This run uses the ASAP7 PDK with modified .lib files. The gates' delay, capacitance and power values were changed, so the results differ from those of the original ASAP7. The other PDK files (.lef, .gds, wire RC) are unchanged.

**src/rtl/acc_stage.sv**
```systemverilog
// Burst accumulator: after a start, sums len beats of (data + carry-in) and
// presents the wrapped sum plus a sticky carry-out flag until downstream takes it.
module acc_stage #(
    parameter int WIDTH = 10,
    parameter int LENW  = 4
) (
    input  logic             clk,
    input  logic             rst,
    input  logic             start,
    input  logic [LENW-1:0]  len,
    input  logic             in_valid,
    output logic             in_ready,
    input  logic [WIDTH-1:0] in_data,
    input  logic             in_cin,
    output logic             out_valid,
    input  logic             out_ready,
    output logic [WIDTH-1:0] out_sum,
    output logic             out_ovf,
    output logic             busy
);

    typedef enum logic [1:0] {
        IDLE = 2'd0,
        ACC  = 2'd1,
        DONE = 2'd2
    } state_t;

    state_t           state;
    state_t           state_nxt;
    logic [WIDTH-1:0] acc;
    logic             ovf;
    logic [LENW-1:0]  cnt;
    logic [LENW-1:0]  len_q;

    logic             launch;
    logic             accept;
    logic             last_beat;
    logic [LENW-1:0]  cnt_inc;
    logic [WIDTH:0]   sum_ext;

    assign launch    = (state == IDLE) && start && (len != '0);
    assign accept    = (state == ACC) && in_valid;
    assign cnt_inc   = cnt + 1'b1;
    assign last_beat = accept && (cnt_inc == len_q);
    // One extra bit on the adder captures the carry-out that feeds the sticky flag.
    assign sum_ext   = {1'b0, acc} + {1'b0, in_data} + {{WIDTH{1'b0}}, in_cin};

    always_ff @(posedge clk) begin
        if (rst) state <= IDLE;
        else     state <= state_nxt;
    end

    always_comb begin
        state_nxt = state;
        case (state)
            IDLE:    if (launch)    state_nxt = ACC;
            ACC:     if (last_beat) state_nxt = DONE;
            DONE:    if (out_ready) state_nxt = IDLE;
            default:                state_nxt = IDLE;
        endcase
    end

    // acc/ovf are only rewritten on a launch or an accepted beat, so the result
    // stays visible in DONE and after retiring back to IDLE.
    always_ff @(posedge clk) begin
        if (rst) begin
            acc   <= '0;
            ovf   <= 1'b0;
            cnt   <= '0;
            len_q <= '0;
        end else if (launch) begin
            len_q <= len;
            acc   <= '0;
            ovf   <= 1'b0;
            cnt   <= '0;
        end else if (accept) begin
            acc   <= sum_ext[WIDTH-1:0];
            ovf   <= ovf | sum_ext[WIDTH];
            cnt   <= cnt_inc;
        end
    end

    always_comb begin
        in_ready  = (state == ACC);
        out_valid = (state == DONE);
        busy      = (state != IDLE);
        out_sum   = acc;
        out_ovf   = ovf;
    end

endmodule

```
**config.mk**
```make
export PLATFORM = asap7
export DESIGN_NAME = acc_stage
export DESIGN_NICKNAME = d
export VERILOG_FILES = /design/src/rtl/acc_stage.sv
export SDC_FILE = /design/constraint.sdc
export NUM_CORES = 1
export LEC_CHECK = 0
export BUFFER_PORTS_ARGS = -buffer_cell BUFx4_ASAP7_75t_R
export CAP_MARGIN = 10
export CELL_PAD_IN_SITES_DETAIL_PLACEMENT = 0
export CELL_PAD_IN_SITES_GLOBAL_PLACEMENT = 2
export CORE_MARGIN = 1
export CORE_UTILIZATION = 37
export CORNER = TC
export CTS_BUF_LIST = BUFx4_ASAP7_75t_R BUFx8_ASAP7_75t_R
export CTS_CLUSTER_DIAMETER = 30
export CTS_CLUSTER_SIZE = 12
export DETAILED_ROUTE_END_ITERATION = 6
export HOLD_SLACK_MARGIN = 10.0
export PLACE_DENSITY = 0.83
export SETUP_SLACK_MARGIN = 2.0
export SYNTH_ARGS = -nofsm -noshare
export SYNTH_HDL_FRONTEND = slang
export SYNTH_SLANG_ARGS = --single-unit
export TC_NLDM_LIB_FILES = /design/modified/asap7sc7p5t_AO_RVT_TT_nldm_211120.lib /design/modified/asap7sc7p5t_INVBUF_RVT_TT_nldm_220122.lib /design/modified/asap7sc7p5t_OA_RVT_TT_nldm_211120.lib /design/modified/asap7sc7p5t_SIMPLE_RVT_TT_nldm_211120.lib /design/modified/asap7sc7p5t_SEQ_RVT_TT_nldm_220123.lib
```
**constraint.sdc**
```tcl
# times in ps, capacitances in fF
create_clock -name clk -period 766 [get_ports clk]
set_input_delay 153.2 -clock clk [delete_from_list [all_inputs] [get_ports clk]]
set_output_delay 153.2 -clock clk [all_outputs]
set_load 1 [all_outputs]
```
**asap7_excerpts/config.mk**
```make
# Some lines of asap7/config.mk
# The design's config.mk overrides what is set with ?=.
export DONT_USE_CELLS          = *x1p*_ASAP7* *xp*_ASAP7*
export DONT_USE_CELLS          += SDF* ICG*
export MIN_ROUTING_LAYER       ?= M2
export MIN_CLK_ROUTING_LAYER   ?= M4
export MAX_ROUTING_LAYER       ?= M7
```
**asap7_excerpts/tech.lef**
```lef
# Some lines of asap7/lef/asap7_tech_1x_201209.lef
LAYER M2
  TYPE ROUTING ;
  DIRECTION HORIZONTAL ;
  WIDTH 0.018 ;
  PITCH 0.045 0.036 ;
END M2
LAYER M3
  TYPE ROUTING ;
  DIRECTION VERTICAL ;
  PITCH 0.036 ;
  WIDTH 0.018 ;
END M3
LAYER M4
  TYPE ROUTING ;
  DIRECTION HORIZONTAL ;
  PITCH 0.048 ;
  WIDTH 0.024 ;
END M4
LAYER M5
  TYPE ROUTING ;
  DIRECTION VERTICAL ;
  PITCH 0.048 ;
  WIDTH 0.024 ;
END M5
LAYER M6
  TYPE ROUTING ;
  DIRECTION HORIZONTAL ;
  PITCH 0.064 ;
  WIDTH 0.032 ;
END M6
LAYER M7
  TYPE ROUTING ;
  DIRECTION VERTICAL ;
  PITCH 0.064 ;
  WIDTH 0.032 ;
  TYPE ROUTING ;
  DIRECTION VERTICAL ;
END M7
# Some lines of asap7/lef/asap7sc7p5t_28_R_1x_220121a.lef
SITE asap7sc7p5t
  CLASS CORE ;
  SIZE 0.054 BY 0.270 ;
END asap7sc7p5t
```
**asap7_excerpts/setRC.tcl**
```tcl
# Some lines of asap7/setRC.tcl
# Resistance in kohm and capacitance in fF, per um of wire. Final timing uses extracted values instead.
set_layer_rc -layer M2 -resistance 4.62311E-02 -capacitance 1.84542E-01
set_layer_rc -layer M3 -resistance 3.63251E-02 -capacitance 1.53955E-01
set_layer_rc -layer M4 -resistance 2.03083E-02 -capacitance 1.89434E-01
set_layer_rc -layer M5 -resistance 1.93005E-02 -capacitance 1.71593E-01
set_layer_rc -layer M6 -resistance 1.18619E-02 -capacitance 1.76146E-01
set_layer_rc -layer M7 -resistance 1.25311E-02 -capacitance 1.47030E-01
set_wire_rc -signal -resistance 3.23151E-02 -capacitance 1.73323E-01
set_wire_rc -clock -resistance 5.13971E-02 -capacitance 1.44549E-01
```
**asap7_excerpts/modified/cells.lib**
```liberty
/* modified .lib (not the original values) */
/* Excerpt of the modified library that the flow read. It holds, for a selection of cell families,
   the type with the most total area after synthesis of run 1. Some cells of the worst setup path
   after synthesis of run 1 are included. Delay tables are given for some arcs of that path, cut to
   the rows and columns near its slews and loads. Of an arc's conditions, only those that set its
   delay on the path are kept. Further tables are examples, with their first few index points only.
   All files have the units and conditions of the first. Other cells, attributes and tables are
   omitted. */
/* /design/modified/asap7sc7p5t_AO_RVT_TT_nldm_211120.lib (modified) */
library (asap7sc7p5t_AO_RVT_TT_nldm_211120) {
  delay_model : table_lookup;
  capacitive_load_unit (1,ff);
  leakage_power_unit : "1pW";
  time_unit : "1ps";
  voltage_unit : "1V";
  nom_voltage : 0.7;
  lu_table_template (delay_template_7x7_x1) {
    variable_1 : input_net_transition;
    variable_2 : total_output_net_capacitance;
  }
  cell (AO22x1_ASAP7_75t_R) {
    area : 0.13122;
    leakage_power () {
      value : 152.448;
    }
    pin (Y) {
      direction : output;
      function : "(A1 * A2) + (B1 * B2)";
      max_capacitance : 46.08;
      timing () {
        related_pin : "A1";
        timing_sense : positive_unate;
        timing_type : combinational;
        cell_rise (delay_template_7x7_x1) {
          index_1 ("5, 10, 20");
          index_2 ("0.72, 1.44");
          values ( \
            "40.1918, 47.0553", \
            "42.456, 49.3144", \
            "46.8705, 53.7132" \
          );
        }
      }
    }
    pin (A1) {
      direction : input;
      capacitance : 0.268766;
      rise_capacitance : 0.268766;
      fall_capacitance : 0.26837;
    }
    pin (A2) {
      direction : input;
      capacitance : 0.294175;
      rise_capacitance : 0.291066;
      fall_capacitance : 0.294175;
    }
    pin (B1) {
      direction : input;
      capacitance : 0.285791;
      rise_capacitance : 0.285791;
      fall_capacitance : 0.281944;
    }
    pin (B2) {
      direction : input;
      capacitance : 0.304878;
      rise_capacitance : 0.304878;
      fall_capacitance : 0.304732;
    }
  }
}
/* /design/modified/asap7sc7p5t_INVBUF_RVT_TT_nldm_220122.lib (modified) */
library (asap7sc7p5t_INVBUF_RVT_TT_nldm_211120) {
  lu_table_template (delay_template_7x7_x1) {
    variable_1 : input_net_transition;
    variable_2 : total_output_net_capacitance;
  }
  cell (BUFx2_ASAP7_75t_R) {
    area : 0.0729;
    leakage_power () {
      value : 100.955;
    }
    pin (Y) {
      direction : output;
      function : "A";
      max_capacitance : 92.16;
      timing () {
        related_pin : "A";
        timing_sense : positive_unate;
        timing_type : combinational;
        cell_rise (delay_template_7x7_x1) {
          index_1 ("5, 10");
          index_2 ("1.44, 2.88, 5.76");
          values ( \
            "18.6816, 22.3392, 28.9302", \
            "20.6426, 24.2234, 30.9352" \
          );
        }
      }
    }
    pin (A) {
      direction : input;
      capacitance : 0.528936;
      rise_capacitance : 0.528936;
      fall_capacitance : 0.528888;
    }
  }
  cell (INVx1_ASAP7_75t_R) {
    area : 0.04374;
    leakage_power () {
      value : 34.2764;
    }
    pin (Y) {
      direction : output;
      function : "!A";
      max_capacitance : 46.08;
      timing () {
        related_pin : "A";
        timing_sense : negative_unate;
        timing_type : combinational;
        cell_fall (delay_template_7x7_x1) {
          index_1 ("20, 40, 80, 160");
          index_2 ("0.72, 1.44, 2.88, 5.76");
          values ( \
            "12.0263, 15.9154, 21.898, 32.9594", \
            "15.7901, 21.2089, 29.254, 41.7083", \
            "20.6554, 28.2243, 39.504, 56.0996", \
            "26.797, 37.1743, 52.7949, 75.8367" \
          );
        }
      }
    }
    pin (A) {
      direction : input;
      capacitance : 0.464946;
      rise_capacitance : 0.464946;
      fall_capacitance : 0.464735;
    }
  }
}
/* /design/modified/asap7sc7p5t_OA_RVT_TT_nldm_211120.lib (modified) */
library (asap7sc7p5t_OA_RVT_TT_nldm_211120) {
  lu_table_template (delay_template_7x7_x1) {
    variable_1 : input_net_transition;
    variable_2 : total_output_net_capacitance;
  }
  cell (OA211x2_ASAP7_75t_R) {
    area : 0.11664;
    leakage_power () {
      value : 125.172;
    }
    pin (Y) {
      direction : output;
      function : "(A1 * B * C) + (A2 * B * C)";
      max_capacitance : 92.16;
      timing () {
        related_pin : "C";
        timing_sense : positive_unate;
        timing_type : combinational;
        when : "(A1 * A2 * B)";
        cell_fall (delay_template_7x7_x1) {
          index_1 ("10, 20, 40, 80");
          index_2 ("1.44, 2.88");
          values ( \
            "72.6581, 80.3256", \
            "79.1555, 86.8148", \
            "93.5751, 101.223", \
            "120.492, 128.264" \
          );
        }
      }
    }
    pin (A1) {
      direction : input;
      capacitance : 0.400235;
      rise_capacitance : 0.396161;
      fall_capacitance : 0.400235;
    }
    pin (A2) {
      direction : input;
      capacitance : 0.423865;
      rise_capacitance : 0.423654;
      fall_capacitance : 0.423865;
    }
    pin (B) {
      direction : input;
      capacitance : 0.322926;
      rise_capacitance : 0.322926;
      fall_capacitance : 0.31779;
    }
    pin (C) {
      direction : input;
      capacitance : 0.331652;
      rise_capacitance : 0.331652;
      fall_capacitance : 0.324602;
    }
  }
  cell (OA21x2_ASAP7_75t_R) {
    area : 0.10206;
    pin (Y) {
      direction : output;
      function : "(A1 * B) + (A2 * B)";
      max_capacitance : 92.16;
      timing () {
        related_pin : "A1";
        timing_sense : positive_unate;
        timing_type : combinational;
        cell_fall (delay_template_7x7_x1) {
          index_1 ("10, 20, 40, 80");
          index_2 ("1.44, 2.88");
          values ( \
            "47.2196, 53.756", \
            "51.964, 58.4926", \
            "60.6089, 67.1829", \
            "73.5082, 80.501" \
          );
        }
      }
    }
    pin (A1) {
      direction : input;
      capacitance : 0.454841;
      rise_capacitance : 0.448659;
      fall_capacitance : 0.454841;
    }
    pin (A2) {
      direction : input;
      capacitance : 0.479611;
      rise_capacitance : 0.478818;
      fall_capacitance : 0.479611;
    }
    pin (B) {
      direction : input;
      capacitance : 0.469576;
      rise_capacitance : 0.469576;
      fall_capacitance : 0.463391;
    }
  }
  cell (OA31x2_ASAP7_75t_R) {
    area : 0.2187;
    pin (Y) {
      direction : output;
      function : "(A1 * B1) + (A2 * B1) + (A3 * B1)";
      max_capacitance : 92.16;
      timing () {
        related_pin : "A3";
        timing_sense : positive_unate;
        timing_type : combinational;
        cell_fall (delay_template_7x7_x1) {
          index_1 ("20, 40");
          index_2 ("1.44, 2.88, 5.76");
          values ( \
            "52.2089, 58.8481, 69.792", \
            "61.8764, 68.7106, 79.7537" \
          );
        }
      }
    }
    pin (A1) {
      direction : input;
      capacitance : 0.72304;
      rise_capacitance : 0.709762;
      fall_capacitance : 0.72304;
    }
    pin (A2) {
      direction : input;
      capacitance : 0.72678;
      rise_capacitance : 0.714832;
      fall_capacitance : 0.72678;
    }
    pin (A3) {
      direction : input;
      capacitance : 0.872185;
      rise_capacitance : 0.872185;
      fall_capacitance : 0.870979;
    }
    pin (B1) {
      direction : input;
      capacitance : 0.411476;
      rise_capacitance : 0.411476;
      fall_capacitance : 0.40512;
    }
  }
}
/* /design/modified/asap7sc7p5t_SIMPLE_RVT_TT_nldm_211120.lib (modified) */
library (asap7sc7p5t_SIMPLE_RVT_TT_nldm_211120) {
  lu_table_template (delay_template_7x7_x1) {
    variable_1 : input_net_transition;
    variable_2 : total_output_net_capacitance;
  }
  power_lut_template (power_template_7x7_x1) {
    variable_1 : input_transition_time;
    variable_2 : total_output_net_capacitance;
  }
  cell (AND2x2_ASAP7_75t_R) {
    area : 0.08748;
    leakage_power () {
      value : 137.803;
    }
    pin (Y) {
      direction : output;
      function : "(A * B)";
      max_capacitance : 92.16;
      timing () {
        related_pin : "A";
        timing_sense : positive_unate;
        timing_type : combinational;
        cell_rise (delay_template_7x7_x1) {
          index_1 ("5, 10, 20");
          index_2 ("1.44, 2.88");
          values ( \
            "28.0589, 33.2329", \
            "29.8079, 34.9664", \
            "33.1414, 38.291" \
          );
        }
      }
      internal_power () {
        related_pin : "B";
        rise_power (power_template_7x7_x1) {
          index_1 ("5, 10");
          index_2 ("1.44, 2.88, 5.76");
          values ( \
            "0.171595, 0.179364, 0.187318", \
            "0.168281, 0.175964, 0.184101" \
          );
        }
      }
    }
    pin (A) {
      direction : input;
      capacitance : 0.512326;
      rise_capacitance : 0.512326;
      fall_capacitance : 0.498309;
    }
    pin (B) {
      direction : input;
      capacitance : 0.557901;
      rise_capacitance : 0.557586;
      fall_capacitance : 0.557901;
    }
  }
  cell (FAx1_ASAP7_75t_R) {
    area : 0.20412;
    pin (CON) {
      direction : output;
      function : "(!A * !B) + (!A * !CI) + (!B * !CI)";
      max_capacitance : 46.08;
      timing () {
        related_pin : "B";
        timing_sense : negative_unate;
        timing_type : combinational;
        when : "(!A * CI)";
        cell_rise (delay_template_7x7_x1) {
          index_1 ("5, 10, 20");
          index_2 ("0.72, 1.44, 2.88");
          values ( \
            "30.6795, 39.2632, 56.0457", \
            "32.6078, 41.2393, 58.1419", \
            "37.2534, 45.9661, 62.8787" \
          );
        }
      }
    }
    pin (SN) {
      direction : output;
      function : "(A * B * !CI) + (A * !B * CI) + (!A * B * CI) + (!A * !B * !CI)";
      max_capacitance : 46.08;
    }
    pin (A) {
      direction : input;
      capacitance : 1.4433;
      rise_capacitance : 1.4404;
      fall_capacitance : 1.4433;
    }
    pin (B) {
      direction : input;
      capacitance : 1.5774;
      rise_capacitance : 1.57673;
      fall_capacitance : 1.5774;
    }
    pin (CI) {
      direction : input;
      capacitance : 1.18062;
      rise_capacitance : 1.17892;
      fall_capacitance : 1.18062;
    }
  }
  cell (MAJx2_ASAP7_75t_R) {
    area : 0.13122;
    leakage_power () {
      value : 271.365;
    }
    pin (Y) {
      direction : output;
      function : "(A * B) + (A * C) + (B * C)";
      max_capacitance : 92.16;
    }
    pin (A) {
      direction : input;
      capacitance : 0.472118;
      rise_capacitance : 0.471831;
      fall_capacitance : 0.472118;
    }
    pin (B) {
      direction : input;
      capacitance : 0.890891;
      rise_capacitance : 0.883828;
      fall_capacitance : 0.890891;
    }
    pin (C) {
      direction : input;
      capacitance : 0.757618;
      rise_capacitance : 0.757618;
      fall_capacitance : 0.756961;
    }
  }
  cell (NAND2x1_ASAP7_75t_R) {
    area : 0.08748;
    leakage_power () {
      value : 88.4984;
    }
    pin (Y) {
      direction : output;
      function : "(!A) + (!B)";
      max_capacitance : 46.08;
      timing () {
        related_pin : "A";
        timing_sense : negative_unate;
        timing_type : combinational;
        cell_rise (delay_template_7x7_x1) {
          index_1 ("5, 10");
          index_2 ("0.72, 1.44, 2.88");
          values ( \
            "15.877, 20.4122, 29.2579", \
            "18.5015, 23.1856, 32.0018" \
          );
        }
      }
    }
    pin (A) {
      direction : input;
      capacitance : 0.712932;
      rise_capacitance : 0.712932;
      fall_capacitance : 0.686859;
    }
    pin (B) {
      direction : input;
      capacitance : 0.713038;
      rise_capacitance : 0.711967;
      fall_capacitance : 0.713038;
    }
  }
  cell (NOR2x1_ASAP7_75t_R) {
    area : 0.08748;
    leakage_power () {
      value : 67.2915;
    }
    pin (Y) {
      direction : output;
      function : "(!A * !B)";
      max_capacitance : 46.08;
      timing () {
        related_pin : "A";
        timing_sense : negative_unate;
        timing_type : combinational;
        cell_rise (delay_template_7x7_x1) {
          index_1 ("5, 10, 20");
          index_2 ("0.72, 1.44, 2.88");
          values ( \
            "10.5406, 13.727, 20.0043", \
            "12.2483, 15.4599, 21.7698", \
            "14.9596, 18.5332, 24.877" \
          );
        }
      }
    }
    pin (A) {
      direction : input;
      capacitance : 0.791074;
      rise_capacitance : 0.761357;
      fall_capacitance : 0.791074;
    }
    pin (B) {
      direction : input;
      capacitance : 0.803572;
      rise_capacitance : 0.803572;
      fall_capacitance : 0.801621;
    }
  }
  cell (OR3x1_ASAP7_75t_R) {
    area : 0.08748;
    leakage_power () {
      value : 93.8472;
    }
    pin (Y) {
      direction : output;
      function : "(A) + (B) + (C)";
      max_capacitance : 46.08;
      timing () {
        related_pin : "A";
        timing_sense : positive_unate;
        timing_type : combinational;
        cell_rise (delay_template_7x7_x1) {
          index_1 ("5, 10");
          index_2 ("0.72, 1.44");
          values ( \
            "16.4978, 20.2926", \
            "18.5757, 22.3633" \
          );
        }
      }
    }
    pin (A) {
      direction : input;
      capacitance : 0.597424;
      rise_capacitance : 0.597424;
      fall_capacitance : 0.595306;
    }
    pin (B) {
      direction : input;
      capacitance : 0.558593;
      rise_capacitance : 0.54716;
      fall_capacitance : 0.558593;
    }
    pin (C) {
      direction : input;
      capacitance : 0.558881;
      rise_capacitance : 0.546383;
      fall_capacitance : 0.558881;
    }
  }
  cell (XNOR2x2_ASAP7_75t_R) {
    area : 0.16038;
    leakage_power () {
      value : 241.268;
    }
    pin (Y) {
      direction : output;
      function : "(A * B) + (!A * !B)";
      max_capacitance : 92.16;
      timing () {
        related_pin : "A";
        timing_sense : positive_unate;
        timing_type : combinational;
        when : "B";
        cell_rise (delay_template_7x7_x1) {
          index_1 ("5, 10, 20");
          index_2 ("1.44, 2.88");
          values ( \
            "32.8458, 38.389", \
            "34.5776, 40.1201", \
            "37.9497, 43.4738" \
          );
        }
      }
      internal_power () {
        related_pin : "B";
        when : "!A";
        rise_power (power_template_7x7_x1) {
          index_1 ("5, 10");
          index_2 ("1.44, 2.88");
          values ( \
            "0.475, 0.482603", \
            "0.47116, 0.478448" \
          );
        }
      }
    }
    pin (A) {
      direction : input;
      capacitance : 0.826757;
      rise_capacitance : 0.823134;
      fall_capacitance : 0.826757;
    }
    pin (B) {
      direction : input;
      capacitance : 0.799296;
      rise_capacitance : 0.799296;
      fall_capacitance : 0.710404;
    }
  }
}
/* /design/modified/asap7sc7p5t_SEQ_RVT_TT_nldm_220123.lib (modified) */
library (asap7sc7p5t_SEQ_RVT_TT_nldm_220123) {
  lu_table_template (delay_template_7x7) {
    variable_1 : input_net_transition;
    variable_2 : total_output_net_capacitance;
  }
  power_lut_template (passive_power_template_7x1) {
    variable_1 : input_transition_time;
  }
  cell (DFFHQNx1_ASAP7_75t_R) {
    area : 0.2916;
    leakage_power () {
      value : 160.816;
    }
    pin (QN) {
      direction : output;
      function : "IQN";
      max_capacitance : 46.08;
      timing () {
        related_pin : "CLK";
        timing_sense : non_unate;
        timing_type : rising_edge;
        cell_rise (delay_template_7x7) {
          index_1 ("5, 10, 20");
          index_2 ("0.72, 1.44");
          values ( \
            "51.5742, 56.9344", \
            "53.4724, 58.8387", \
            "57.0566, 62.4243" \
          );
        }
      }
    }
    pin (CLK) {
      direction : input;
      capacitance : 0.370294;
      rise_capacitance : 0.370084;
      fall_capacitance : 0.370294;
      internal_power () {
        when : "(!D * !QN)";
        fall_power (passive_power_template_7x1) {
          index_1 ("5, 10");
          values ( \
            "0.464808, 0.462028" \
          );
        }
      }
    }
    pin (D) {
      direction : input;
      capacitance : 0.435881;
      rise_capacitance : 0.435881;
      fall_capacitance : 0.433451;
    }
    ff (IQN,IQNN) {
      clocked_on : "CLK";
      next_state : "!D";
    }
  }
}
```
Results with the modified .lib:
=== Word level (Yosys, flattened, before mapping) ===
Cells that the tools add are included.

* Bits in registers: 21
* Word-level logic and storage cells: 28
* Bits of input ports: 20

* Mux-type cells: 4
* Equality and inequality tests: 6
* Reduce and logical (&&, ||, !) cells: 9
* Bitwise logic cells: 1
* $add $sub $neg: 3

{| class="wikitable"
|+ Operator list
! cell !! number
|-
| $add A10 B10 Y11 || 1
|-
| $add A11 B1 Y11 || 1
|-
| $mux W2 || 3
|-
| $pmux W2 S3 || 1
|-
| $add A4 B1 Y4 const B || 1
|-
| $eq A4 B4 Y1 || 1
|-
| $logic_and A1 B1 Y1 || 4
|-
| $ne A2 B1 Y1 const B || 2
|-
| $reduce_bool A4 Y1 || 1
|-
| $reduce_and A3 Y1 || 1
|-
| $eq A2 B1 Y1 const B || 1
|-
| $eq A2 B2 Y1 const B || 1
|-
| $logic_not A2 Y1 || 1
|-
| $ne A2 B2 Y1 const B || 1
|-
| $reduce_bool A2 Y1 || 1
|-
| $reduce_or A2 Y1 || 1
|-
| $or A1 B1 Y1 || 1
|}

=== Longest topological paths before layout ===
Gate-level depths: netlist of run 1.

* Depth in word-level cells: 5
* Depth in mapped cells: 10
* Gate-level depth less buffers: 10

=== Worst setup path before layout of run 1 ===
OpenSTA, ideal clock, no wires.

* Path type: input -> register
* From: in in_cin
* To: reg ovf, in the netlist out_ovf
* Arrival time: 592.5 ps
* Library setup time: 8.2 ps
* Slack: 165.3 ps
* Stages on the path: 9
* Cells stage by stage: FAx1 -> INVx1 -> FAx1 -> INVx1 -> OA211x2 -> OA31x2 -> OA211x2 -> OA21x2 -> OA21x2

* Word-level cells in the longest chain between the ends: 2

{| class="wikitable"
|+ RTL lines
! what !! RTL line !! source
|-
| start: declaration || 14 || <nowiki>input logic in_cin,</nowiki>
|-
| $add A11 B1 Y11 || 46 || <nowiki>assign sum_ext = {1'b0, acc} + {1'b0, in_data} + {{WIDTH{1'b0}}, in_cin};</nowiki>
|-
| $or A1 B1 Y1 || 78 || <nowiki>ovf <= ovf | sum_ext[WIDTH];</nowiki>
|-
| end signal: assignment || 78 ||
|-
| end: declaration || 31 || <nowiki>logic ovf;</nowiki>
|}

Every way passes these cells.
A chain may end at the register's enable or synchronous reset.

=== Final worst setup path of run 1 ===
Same ends and word-level chain as after synthesis.

=== The excerpt's cells in the synthesized netlist of run 1 ===
{| class="wikitable"
|+ Cells by type
! library cell !! number !! area (um^2)
|-
| DFFHQNx1 || 21 || 6.124
|-
| XNOR2x2 || 15 || 2.406
|-
| AND2x2 || 19 || 1.662
|-
| NAND2x1 || 17 || 1.487
|-
| OA211x2 || 12 || 1.400
|-
| INVx1 || 19 || 0.831
|-
| OR3x1 || 9 || 0.787
|-
| BUFx2 || 10 || 0.729
|-
| AO22x1 || 5 || 0.656
|-
| OA31x2 || 3 || 0.656
|-
| OA21x2 || 6 || 0.612
|-
| MAJx2 || 4 || 0.525
|-
| FAx1 || 2 || 0.408
|-
| NOR2x1 || 2 || 0.175
|-
| types not in the excerpt (19) || 54 || 5.949
|-
| all cells || 198 || 24.407
|}

=== Cell delays on the worst setup path before layout of run 1 ===
OpenSTA, ideal clock, no wires.

* Path type: input -> register
* Input arrival: 153.2 ps

{| class="wikitable"
|+ Arcs
! library cell !! arc !! edges !! input slew (ps) !! fanout !! load (fF) !! cell delay (ps) !! output arrival (ps)
|-
| FAx1 || B to CON || fall to rise || 0.0 || 1 || 0.46 || 25.7 || 178.9
|-
| INVx1 || A to Y || rise to fall || 49.3 || 2 || 1.64 || 24.1 || 203.0
|-
| FAx1 || CI to CON || fall to rise || 26.7 || 3 || 1.89 || 51.5 || 254.5
|-
| INVx1 || A to Y || rise to fall || 80.9 || 2 || 1.08 || 24.5 || 279.0
|-
| OA211x2 || C to Y || fall to fall || 28.5 || 3 || 2.61 || 91.5 || 370.5
|-
| OA31x2 || A3 to Y || fall to fall || 36.9 || 3 || 1.85 || 62.3 || 432.9
|-
| OA211x2 || A1 to Y || fall to fall || 27.8 || 1 || 0.45 || 64.9 || 497.7
|-
| OA21x2 || A1 to Y || fall to fall || 22.9 || 1 || 0.48 || 48.9 || 546.6
|-
| OA21x2 || A2 to Y || fall to fall || 15.5 || 1 || 0.43 || 45.9 || 592.5
|}

* Arrival time: 592.5 ps
* Required time: 757.8 ps
* Slack: 165.3 ps

Results with the modified .lib:
==> out/results.ini, run 1 <==
[run_status]
outcome=finished clean

[yosys]
ys_seq_area_share_pct=25.1
synth_top_area_share_pct=25.1
syn-cell-area_um2=24.4
yosysMostFrequentCell=DFFHQNx1
yosysWarnings=1
synthesis.nets=220
synth_top_cell_by_area=DFFHQNx1
synthTopCellsByCount=DFFHQNx1 (21), AND2x2 (19), INVx1 (19), NAND2x1 (17), XNOR2x2 (15)
async_flop_share_pct=0
netlist_instances=198
ys_ff_latch=21
synthTopCellsByArea=DFFHQNx1 (25%), XNOR2x2 (9.9%), AND2x2 (6.8%)
avgSynthCellArea_um2=0.123
ys_types=33
synth_ff_type=DFFHQNx1

[worst_setup_path]
slowest_stage=OA211x2
crit_path_start=in_cin
cp.depth=10
ff2ff_path_depth=10
crit_family=compound AO/OA/AOI/OAI gates
rr_startpoint=out_sum[0]$_SDFFE_PP0P_
end_kind=register
endpoint=out_ovf$_SDFFE_PP0P_
path_class=in2reg
critPathArrivalTime_ps=643
r2r_slack_ps=221
worst-path-max-fanout=3
r2r_end=out_ovf$_SDFFE_PP0P_
cp_cell_sequence=BUFx4 -> FAx1 -> INVx1 -> FAx1 -> INVx1 -> OA211x2 -> OA31x2 -> OA211x2 -> OA21x2 -> OA21x2
crit_buf_inv=3
cp.required_ps=819
cp-start-kind=input pin
crit_path_max_incr_delay_ps=94

[worst_hold_path]
hold_path_class=reg2reg

[timing]
rsz0062_at_grt=false
drv_slew=0
fin_crit_sh_pct=77.0
slew_headroom_pct=51.5
skew_ps=2.23
timing.fmax_mhz=1700
worstMarginPinSlew_ps=155
hold_viol=0
finalSetupViolCount=0
post-route-min-period_ps=590
setup_tns_ps=0

[pwr]
p_per_area_nw_per_um2=2630
vdd_drop_max_v=0.000660
p_leak_nw=23.5

[detailed_routing]
drt_iter0_markers=14
wl_um=443
vias=1758
wl_per_cell_um=1.57
drc_errors=0
first_pass_iters=3
vias_per_cell=6.21
drtAntennaViolNets=0

[die]
die-height_um=10.1
ios=34
row_count=29
die-area_um2=102
die_x_um=10.1
initial_utilization_pct=38.7
coreArea_um2=63.0

[clock_network]
cts.path.max_buffers=2
ctsHtreeMaxLevel=1
numCtsBuffers=3
clk_pin_slew_worst_paths_ps=25
cts_tree=done
cts-resized-gates=0
root_buffer=BUFx4
clock_sinks=21
cts_setup_buffers=0
cts_hold_buf=0
clk_latency_ps=57

[placed_design]
dp_cells=279
gp_congestion=0.545
hpwl_um=352
io_buffers=33

[cells_and_area]
layout-drive-gt1-share_pct=48.9
fin_nets=248
synthToLayoutAreaGrowth_pct=19.4
n_antenna_cell=0
finalNonFillerCells=283

[global_route]
grt_pass1_wl_um=729
grt_usage_pct=5.54
grt_max_degree=17
grt_pass1_vias=1709
gr-total-overflow=0

[job]
drv_cap=0

[registers in the layout, summed over array words and instances, names as in the netlist]
signal   cells
len_q        4
cnt          4
out_sum     10
state        2
out_ovf      1
[power breakdown]
| part | switching [mW] | internal [mW] |
|---|---|---|
| Clock | 0.00973 | 0.00872 |
| Sequential | 0.00192 | 0.0285 |
| Combinational | 0.0108 | 0.0169 |
| Total | 0.0225 | 0.0541 |
[worst min-delay path by stage]
stage                                  from                      end  slack [ps]  cells past startpoint
floorplan           out_sum[8]$_SDFFE_PP0P_  out_sum[8]$_SDFFE_PP0P_          89                      2
global placement    out_sum[8]$_SDFFE_PP0P_  out_sum[8]$_SDFFE_PP0P_          92                      2
detailed placement  out_sum[8]$_SDFFE_PP0P_  out_sum[8]$_SDFFE_PP0P_          94                      2
CTS                 out_sum[8]$_SDFFE_PP0P_  out_sum[8]$_SDFFE_PP0P_          94                      2
global route        out_sum[6]$_SDFFE_PP0P_  out_sum[6]$_SDFFE_PP0P_          97                      2
finish              out_sum[8]$_SDFFE_PP0P_  out_sum[8]$_SDFFE_PP0P_          93                      2
[cell type report]
| cell class | instances | area, um2 |
|---|---|---|
| sequential | 21 | 6.12 |
| tap | 58 | 1.69 |
| clock buffer | 3 | 0.306 |
| clock inverter | 1 | 0.0875 |
| inverter | 25 | 1.27 |
| fill | 374 | 33.9 |
| multi-input combinational | 142 | 16.3 |
| timing repair buffer | 33 | 3.37 |
[stage by stage]
step | cell area (um2) | utilization, % | hold WS (ps) | total power, mW | setup slack [ps]
floorplan | 24.4 | - | 88.7 | 0.0527 | 165
global placement | 28.7 | 45.6 | 92.5 | 0.0595 | 117
detailed placement | 28.7 | 45.6 | 94.2 | 0.0595 | 114
CTS | 29.1 | 46.2 | 93.9 | 0.0776 | 177
global route | 29.1 | 46.2 | 97.5 | 0.0798 | 160
finish | 29.1 | 46.2 | 93.1 | 0.0766 | 176
[routing by layer]
metal | global-route usage (%) | up-vias | wire, um
M2 | 13.2 | 950 | 197
M1 | - | 726 | -
M7 | 0 | - | 0
M3 | 10.8 | 60 | 209
M4 | 0.933 | 22 | 19
M6 | 0 | 0 | 0
M5 | 1.99 | 0 | 17
[worst reg2reg max path: cells and delay by family, from the launching register on]
kind / cells / stage delay (ps)
buffers and inverters: 3 / 71
adders and majority gates: 2 / 91
AOI/OAI and AO/OA: 5 / 325
DFF: 1 / 57
[layout by cell type (no fill, tap or decap), drive strengths merged]
cell type and count:
AO32 2, OR3 9, AND5 1, DFFHQN 21, XNOR2 16, AOI221 1, OA211 12, AO21 4
MAJ 4, AND3 10, OA31 3, NAND2 17, OA21 6, AO22 6, AND2 19, NAND3 2
NOR2 2, AOI211 2, INV 26, OR5 1, OAI21 7, FA 2, XOR2 3, OR4 5
BUF 36, OR2 4, AND4 3, NOR3 1
[kinds of logic (layout without fill, tap and decap cells)]
family,Yosys count,count (layout),synth area share (%)
buffers and inverters,35,62,8.18
AND/OR/NAND/NOR,74,74,28.1
adder cells (fa/ha/maj),6,6,3.82
XOR/XNOR,19,19,12.5
AO/OA/AOI/OAI,43,43,22.2
flip-flops,21,21,25.1
No activity file was read; power rests on OpenSTA's default activity.
==> inputs of run 2 (changes only) <==
- clock period: 766 -> 560 ps (I/O delays scaled with it)
Results with the modified .lib:
==> out/results.ini, run 2 (synthesis results as in run 1) <==
[run_status]
outcome=finished clean

[die]
initial_utilization_pct=38.7  ; unchanged
die-area_um2=102  ; unchanged
row_count=29  ; unchanged
die-height_um=10.1  ; unchanged
coreArea_um2=63.0  ; unchanged
die_x_um=10.1  ; unchanged
ios=34  ; unchanged

[timing]
rsz0062_at_grt=false
setup_slack_ps=38.8  ; -137 ps
drv_slew=0  ; unchanged
fin_crit_sh_pct=93.1
setup_tns_ps=0  ; unchanged
timing.fmax_mhz=1920
post-route-min-period_ps=521
skew_ps=2.10  ; -0.135 ps
hold_viol=0  ; unchanged
slew_headroom_pct=61.1  ; +9.6 points
finalSetupViolCount=0  ; unchanged
worstMarginPinSlew_ps=125  ; -30.7 ps

[worst_setup_path]
slowest_stage=OA211x2
path_class=in2reg
cp_cell_sequence=BUFx4 -> FAx1 -> INVx1 -> FAx1 -> INVx1 -> OA211x2 -> OA31x2 -> OA211x2 -> OA21x2 -> OA21x2
end_kind=register
crit_path_max_incr_delay_ps=87  ; -8 ps
cp-start-kind=input pin
worst-path-max-fanout=3  ; unchanged
critPathArrivalTime_ps=575  ; -68 ps
cp.required_ps=614  ; -205 ps

[pwr]
finalPower_mw=0.106  ; +39%
vdd_drop_max_v=0.000955  ; +45%
p_leak_nw=24.4  ; +3.7%
p_per_area_nw_per_um2=3570  ; +36%

[detailed_routing]
drc_errors=0  ; unchanged
drtAntennaViolNets=0  ; unchanged
vias_per_cell=6.18  ; -0.53%
drt_iter0_markers=41  ; +27
wl_um=448  ; +1.1%
first_pass_iters=2  ; -1
vias=1792  ; +1.9%
wl_per_cell_um=1.54  ; -1.3%

[global_route]
gr-total-overflow=0  ; unchanged
grt_pass1_wl_um=751  ; +3.0%
grt_pass1_vias=1762  ; +3.1%
grt_usage_pct=5.70  ; +0.16 points
grt_max_degree=16  ; -1

[clock_network]
clk_latency_ps=57  ; about the same
clk_pin_slew_worst_paths_ps=25  ; about the same
clock_sinks=21  ; unchanged
cts-resized-gates=0  ; unchanged
numCtsBuffers=3  ; unchanged
cts_setup_buffers=0  ; unchanged
cts_hold_buf=0  ; unchanged
ctsHtreeMaxLevel=1  ; unchanged
cts.path.max_buffers=2  ; unchanged
cts_tree=done
root_buffer=BUFx4

[placed_design]
dp_cells=286  ; +2.5%
hpwl_um=357  ; +1.4%
placedInstanceArea_um2=29.3  ; +2.1%
io_buffers=33  ; unchanged
gp_congestion=0.542  ; -0.68%
dpl_worst_slack_ps=-23.6  ; -137 ps

[cells_and_area]
layout-drive-gt1-share_pct=50.4  ; +1.5 points
n_antenna_cell=0  ; unchanged
layout_common_cells=BUFx4 (36), DFFHQNx1 (21), INVx1 (19), AND2x2 (19), NAND2x1 (17)
synthToLayoutAreaGrowth_pct=21.9
finalNonFillerCells=290  ; +2.5%
largest_register_ffs=10  ; unchanged
fin_nets=255  ; +2.8%
fill_cells=361  ; -3.5%
final_area_um2=29.7  ; +2.1%
final_common_cell=BUFx4

[job]
drv_cap=0  ; unchanged

[worst_hold_path]
hold_path_class=in2reg

## run 2: cell count changes in the layout (fill, tap and decap cells not counted)
cell	previous run	this run
BUFx3	0	7
## run 2: final cells by class
cell class | count | area (um2) | share of cell area (%)
Tap cell | 58 | 1.69 | 5.69
Inverter | 25 | 1.27 | 4.26
Clock inverter | 1 | 0.0875 | 0.294
Sequential cell | 21 | 6.12 | 20.6
Timing Repair Buffer | 40 | 3.98 | 13.4
Clock buffer | 3 | 0.306 | 1.03
Multi-Input combinational cell | 142 | 16.3 | 54.8
## run 2: metal layers
layer	wire length, um	up-vias	track usage, %	part of all wire (%)
M7	0	-	0	0
M3	207	72	11.0	46
M6	0	0	0	0
M5	21	0	2.32	4.7
M4	29	23	1.50	6.5
M1	-	740	-	-
M2	189	957	12.9	42
## run 2: per-stage QoR
| step | utilization [%] | hold WS [ps] |
|---|---|---|
| global placement | 46.6 | 93.1 |
| global route | 47.2 | 82.1 |
| finish | 47.2 | 83.2 |
| detailed placement | 46.6 | 93.8 |
| CTS | 47.2 | 82.4 |
| floorplan | - | 88.7 |
## run 2: final timing paths
check,from,endpoint,slack [ps],cells past startpoint
max,in_cin,out_ovf$_SDFFE_PP0P_,39,10
min reg2reg,out_sum[8]$_SDFFE_PP0P_,out_sum[8]$_SDFFE_PP0P_,93,2
max reg2reg,out_sum[0]$_SDFFE_PP0P_,out_ovf$_SDFFE_PP0P_,41,10
min,rst,state[1]$_SDFFE_PP0P_,83,3
## run 2: power by group
group	internal (mW)	total, mW	switching (mW)
Clock	0.0119	0.0254	0.0135
Sequential	0.0389	0.0415	0.00261
Combinational	0.0242	0.0393	0.0151
Total	0.0750	0.106	0.0312
## run 2: critical path: cells and delay by family
family	cells	cell delay, ps
AO/OA/AOI/OAI	5	311
adder cells (fa/ha/maj)	2	77
buffers and inverters	3	75
==> inputs of run 3 (changes only) <==
--- a/config.mk
+++ b/config.mk
@@ -15,3 +15,2 @@
 export CTS_BUF_LIST = BUFx4_ASAP7_75t_R BUFx8_ASAP7_75t_R
-export CTS_CLUSTER_DIAMETER = 30
 export CTS_CLUSTER_SIZE = 12
--- a/constraint.sdc
+++ b/constraint.sdc
@@ -4,2 +4,2 @@
 set_output_delay 112 -clock clk [all_outputs]
-set_load 1 [all_outputs]
+set_load 5 [all_outputs]
Results with the modified .lib:
==> out/results.ini, run 3 (synthesis results as in run 1) <==
[run_status]
outcome=finished clean

[global_route]
gr-total-overflow=0  ; unchanged
grt_pass1_wl_um=756  ; +0.67%
grt_usage_pct=5.72  ; +0.023 points
grt_pass1_vias=1761  ; -0.057%
grt_max_degree=16  ; unchanged

[cells_and_area]
layout_common_cells=BUFx4 (36), DFFHQNx1 (21), INVx1 (19), AND2x2 (19), NAND2x1 (17)
finalNonFillerCells=289  ; -0.34%
fin_util_pct=47.1  ; -0.14 points
layout-drive-gt1-share_pct=50.2  ; -0.21 points
fin_nets=254  ; -0.39%
final_common_cell=BUFx4
n_antenna_cell=0  ; unchanged
synthToLayoutAreaGrowth_pct=21.5
final_area_um2=29.7  ; -0.29%
largest_register_ffs=10  ; unchanged

[timing]
timing.fmax_mhz=1920  ; +0.13%
finalSetupViolCount=0  ; unchanged
slew_headroom_pct=50.3  ; -11 points
rsz0062_at_grt=false
fin_crit_sh_pct=92.9  ; -0.12 points
drv_slew=0  ; unchanged
skew_ps=3.02  ; +0.922 ps
hold_viol=0  ; unchanged
post-route-min-period_ps=521  ; -0.656 ps
worstMarginPinSlew_ps=159  ; +34.6 ps

[placed_design]
io_buffers=33  ; unchanged
hpwl_um=353  ; -1.1%
placedInstanceArea_um2=29.3  ; -0.30%
gp_congestion=0.541  ; about the same
dp_cells=285  ; -0.35%

[clock_network]
cts_tree=done
cts_hold_buf=0  ; unchanged
root_buffer=BUFx4
clock_sinks=21  ; unchanged
cts-resized-gates=0  ; unchanged
ctsHtreeMaxLevel=1  ; unchanged
clk_pin_slew_worst_paths_ps=26  ; about the same
clk_latency_ps=58  ; about the same
cts.path.max_buffers=2  ; unchanged
numCtsBuffers=3  ; unchanged
cts_setup_buffers=0  ; unchanged

[pwr]
clock_power_share_pct=23.4  ; -0.5 points
p_per_area_nw_per_um2=3680  ; +3.0%
p_leak_nw=24.3  ; -0.50%
switching_share_pct=31.3  ; +2.0 points
power_switching_mw=0.0342  ; +9.6%
power.internal_mw=0.0749  ; -0.11%
power_frac_seq_pct=38.1  ; -1.0 points
finalPower_mw=0.109  ; +2.7%
comb_power_share_pct=38.5  ; +1.5 points
vdd_drop_max_v=0.000938  ; -1.8%

[detailed_routing]
drtAntennaViolNets=0  ; unchanged
wl_um=449  ; +0.22%
vias_per_cell=6.26  ; +1.4%
drt_iter0_markers=39  ; -4.9%
vias=1810  ; +1.0%
wl_per_cell_um=1.55  ; +0.57%
first_pass_iters=4  ; +2
drc_errors=0  ; unchanged

[die]
coreArea_um2=63.0  ; unchanged
ios=34  ; unchanged
die-height_um=10.1  ; unchanged
initial_utilization_pct=38.7  ; unchanged
die_x_um=10.1  ; unchanged
row_count=29  ; unchanged
die-area_um2=102  ; unchanged

[worst_hold_path]
hold_path_class=in2reg

[worst_setup_path]
slowest_stage=OA211x2
critPathArrivalTime_ps=575  ; about the same
path_class=in2reg
cp.required_ps=615  ; about the same
worst-path-max-fanout=3  ; unchanged
cp_cell_sequence=BUFx4 -> FAx1 -> INVx1 -> FAx1 -> INVx1 -> OA211x2 -> OA31x2 -> OA211x2 -> OA21x2 -> OA21x2
cp-start-kind=input pin
end_kind=register
crit_path_max_incr_delay_ps=86  ; about the same

[job]
drv_cap=0  ; unchanged

run 3: changes by cell type in the layout (fill, tap and decap cells not counted):
cell,change
BUFx3,-1
run 3: path summary, 6_finish.rpt:
path / slack [ps] / endpoint / cells after the start / start
worst max register to register: 42 / out_ovf$_SDFFE_PP0P_ / 10 / out_sum[0]$_SDFFE_PP0P_
worst max-delay path: 39 / out_ovf$_SDFFE_PP0P_ / 10 / in_cin
worst min-delay path: 84 / state[1]$_SDFFE_PP0P_ / 3 / rst
worst min register to register: 94 / cnt[2]$_SDFFE_PP0P_ / 2 / cnt[2]$_SDFFE_PP0P_
run 3: cell type report:
class | instances | area (um2)
Timing Repair Buffer | 39 | 3.89
Multi-Input combinational cell | 142 | 16.3
Sequential cell | 21 | 6.12
Fill cell | 359 | 33.3
Clock inverter | 1 | 0.0875
Clock buffer | 3 | 0.306
Inverter | 25 | 1.27
Tap cell | 58 | 1.69
run 3: per-stage QoR:
step / TNS (ps) / hold slack (ps) / setup slack [ps]
detailed placement: -45.7 / 93.3 / -27.2
finish: 0 / 83.8 / 39.5
global placement: -33.1 / 92.8 / -22.5
floorplan: -0.341 / 88.7 / -0.341
global route: 0 / 83.5 / 20.1
CTS: 0 / 83.5 / 35.9
run 3: worst max-delay path: cells and delay by family:
family,cells,cell delay [ps]
buffers and inverters,3,74
adders and majority gates,2,77
AOI/OAI and AO/OA,5,311
run 3: power by group through the flow:
stage / clock (mW) / combinational [mW] / sequential, mW
after CTS: 0.0262 / 0.0422 / 0.0416
final: 0.0256 / 0.0420 / 0.0415
after detailed placement: 0 / 0.0421 / 0.0431
after global routing: 0.0275 / 0.0439 / 0.0418
after global placement: 0 / 0.0423 / 0.0431
after floorplan: 0 / 0.0321 / 0.0428
run 3: metal layers:
layer	routed length [um]	up-vias	share of wire, %	GRT usage, %
M5	23	0	5.1	2.54
M2	199	962	44	13.6
M7	0	-	0	0
M3	201	84	45	10.6
M4	25	25	5.6	1.18
M6	0	0	0	0
M1	-	739	-	-
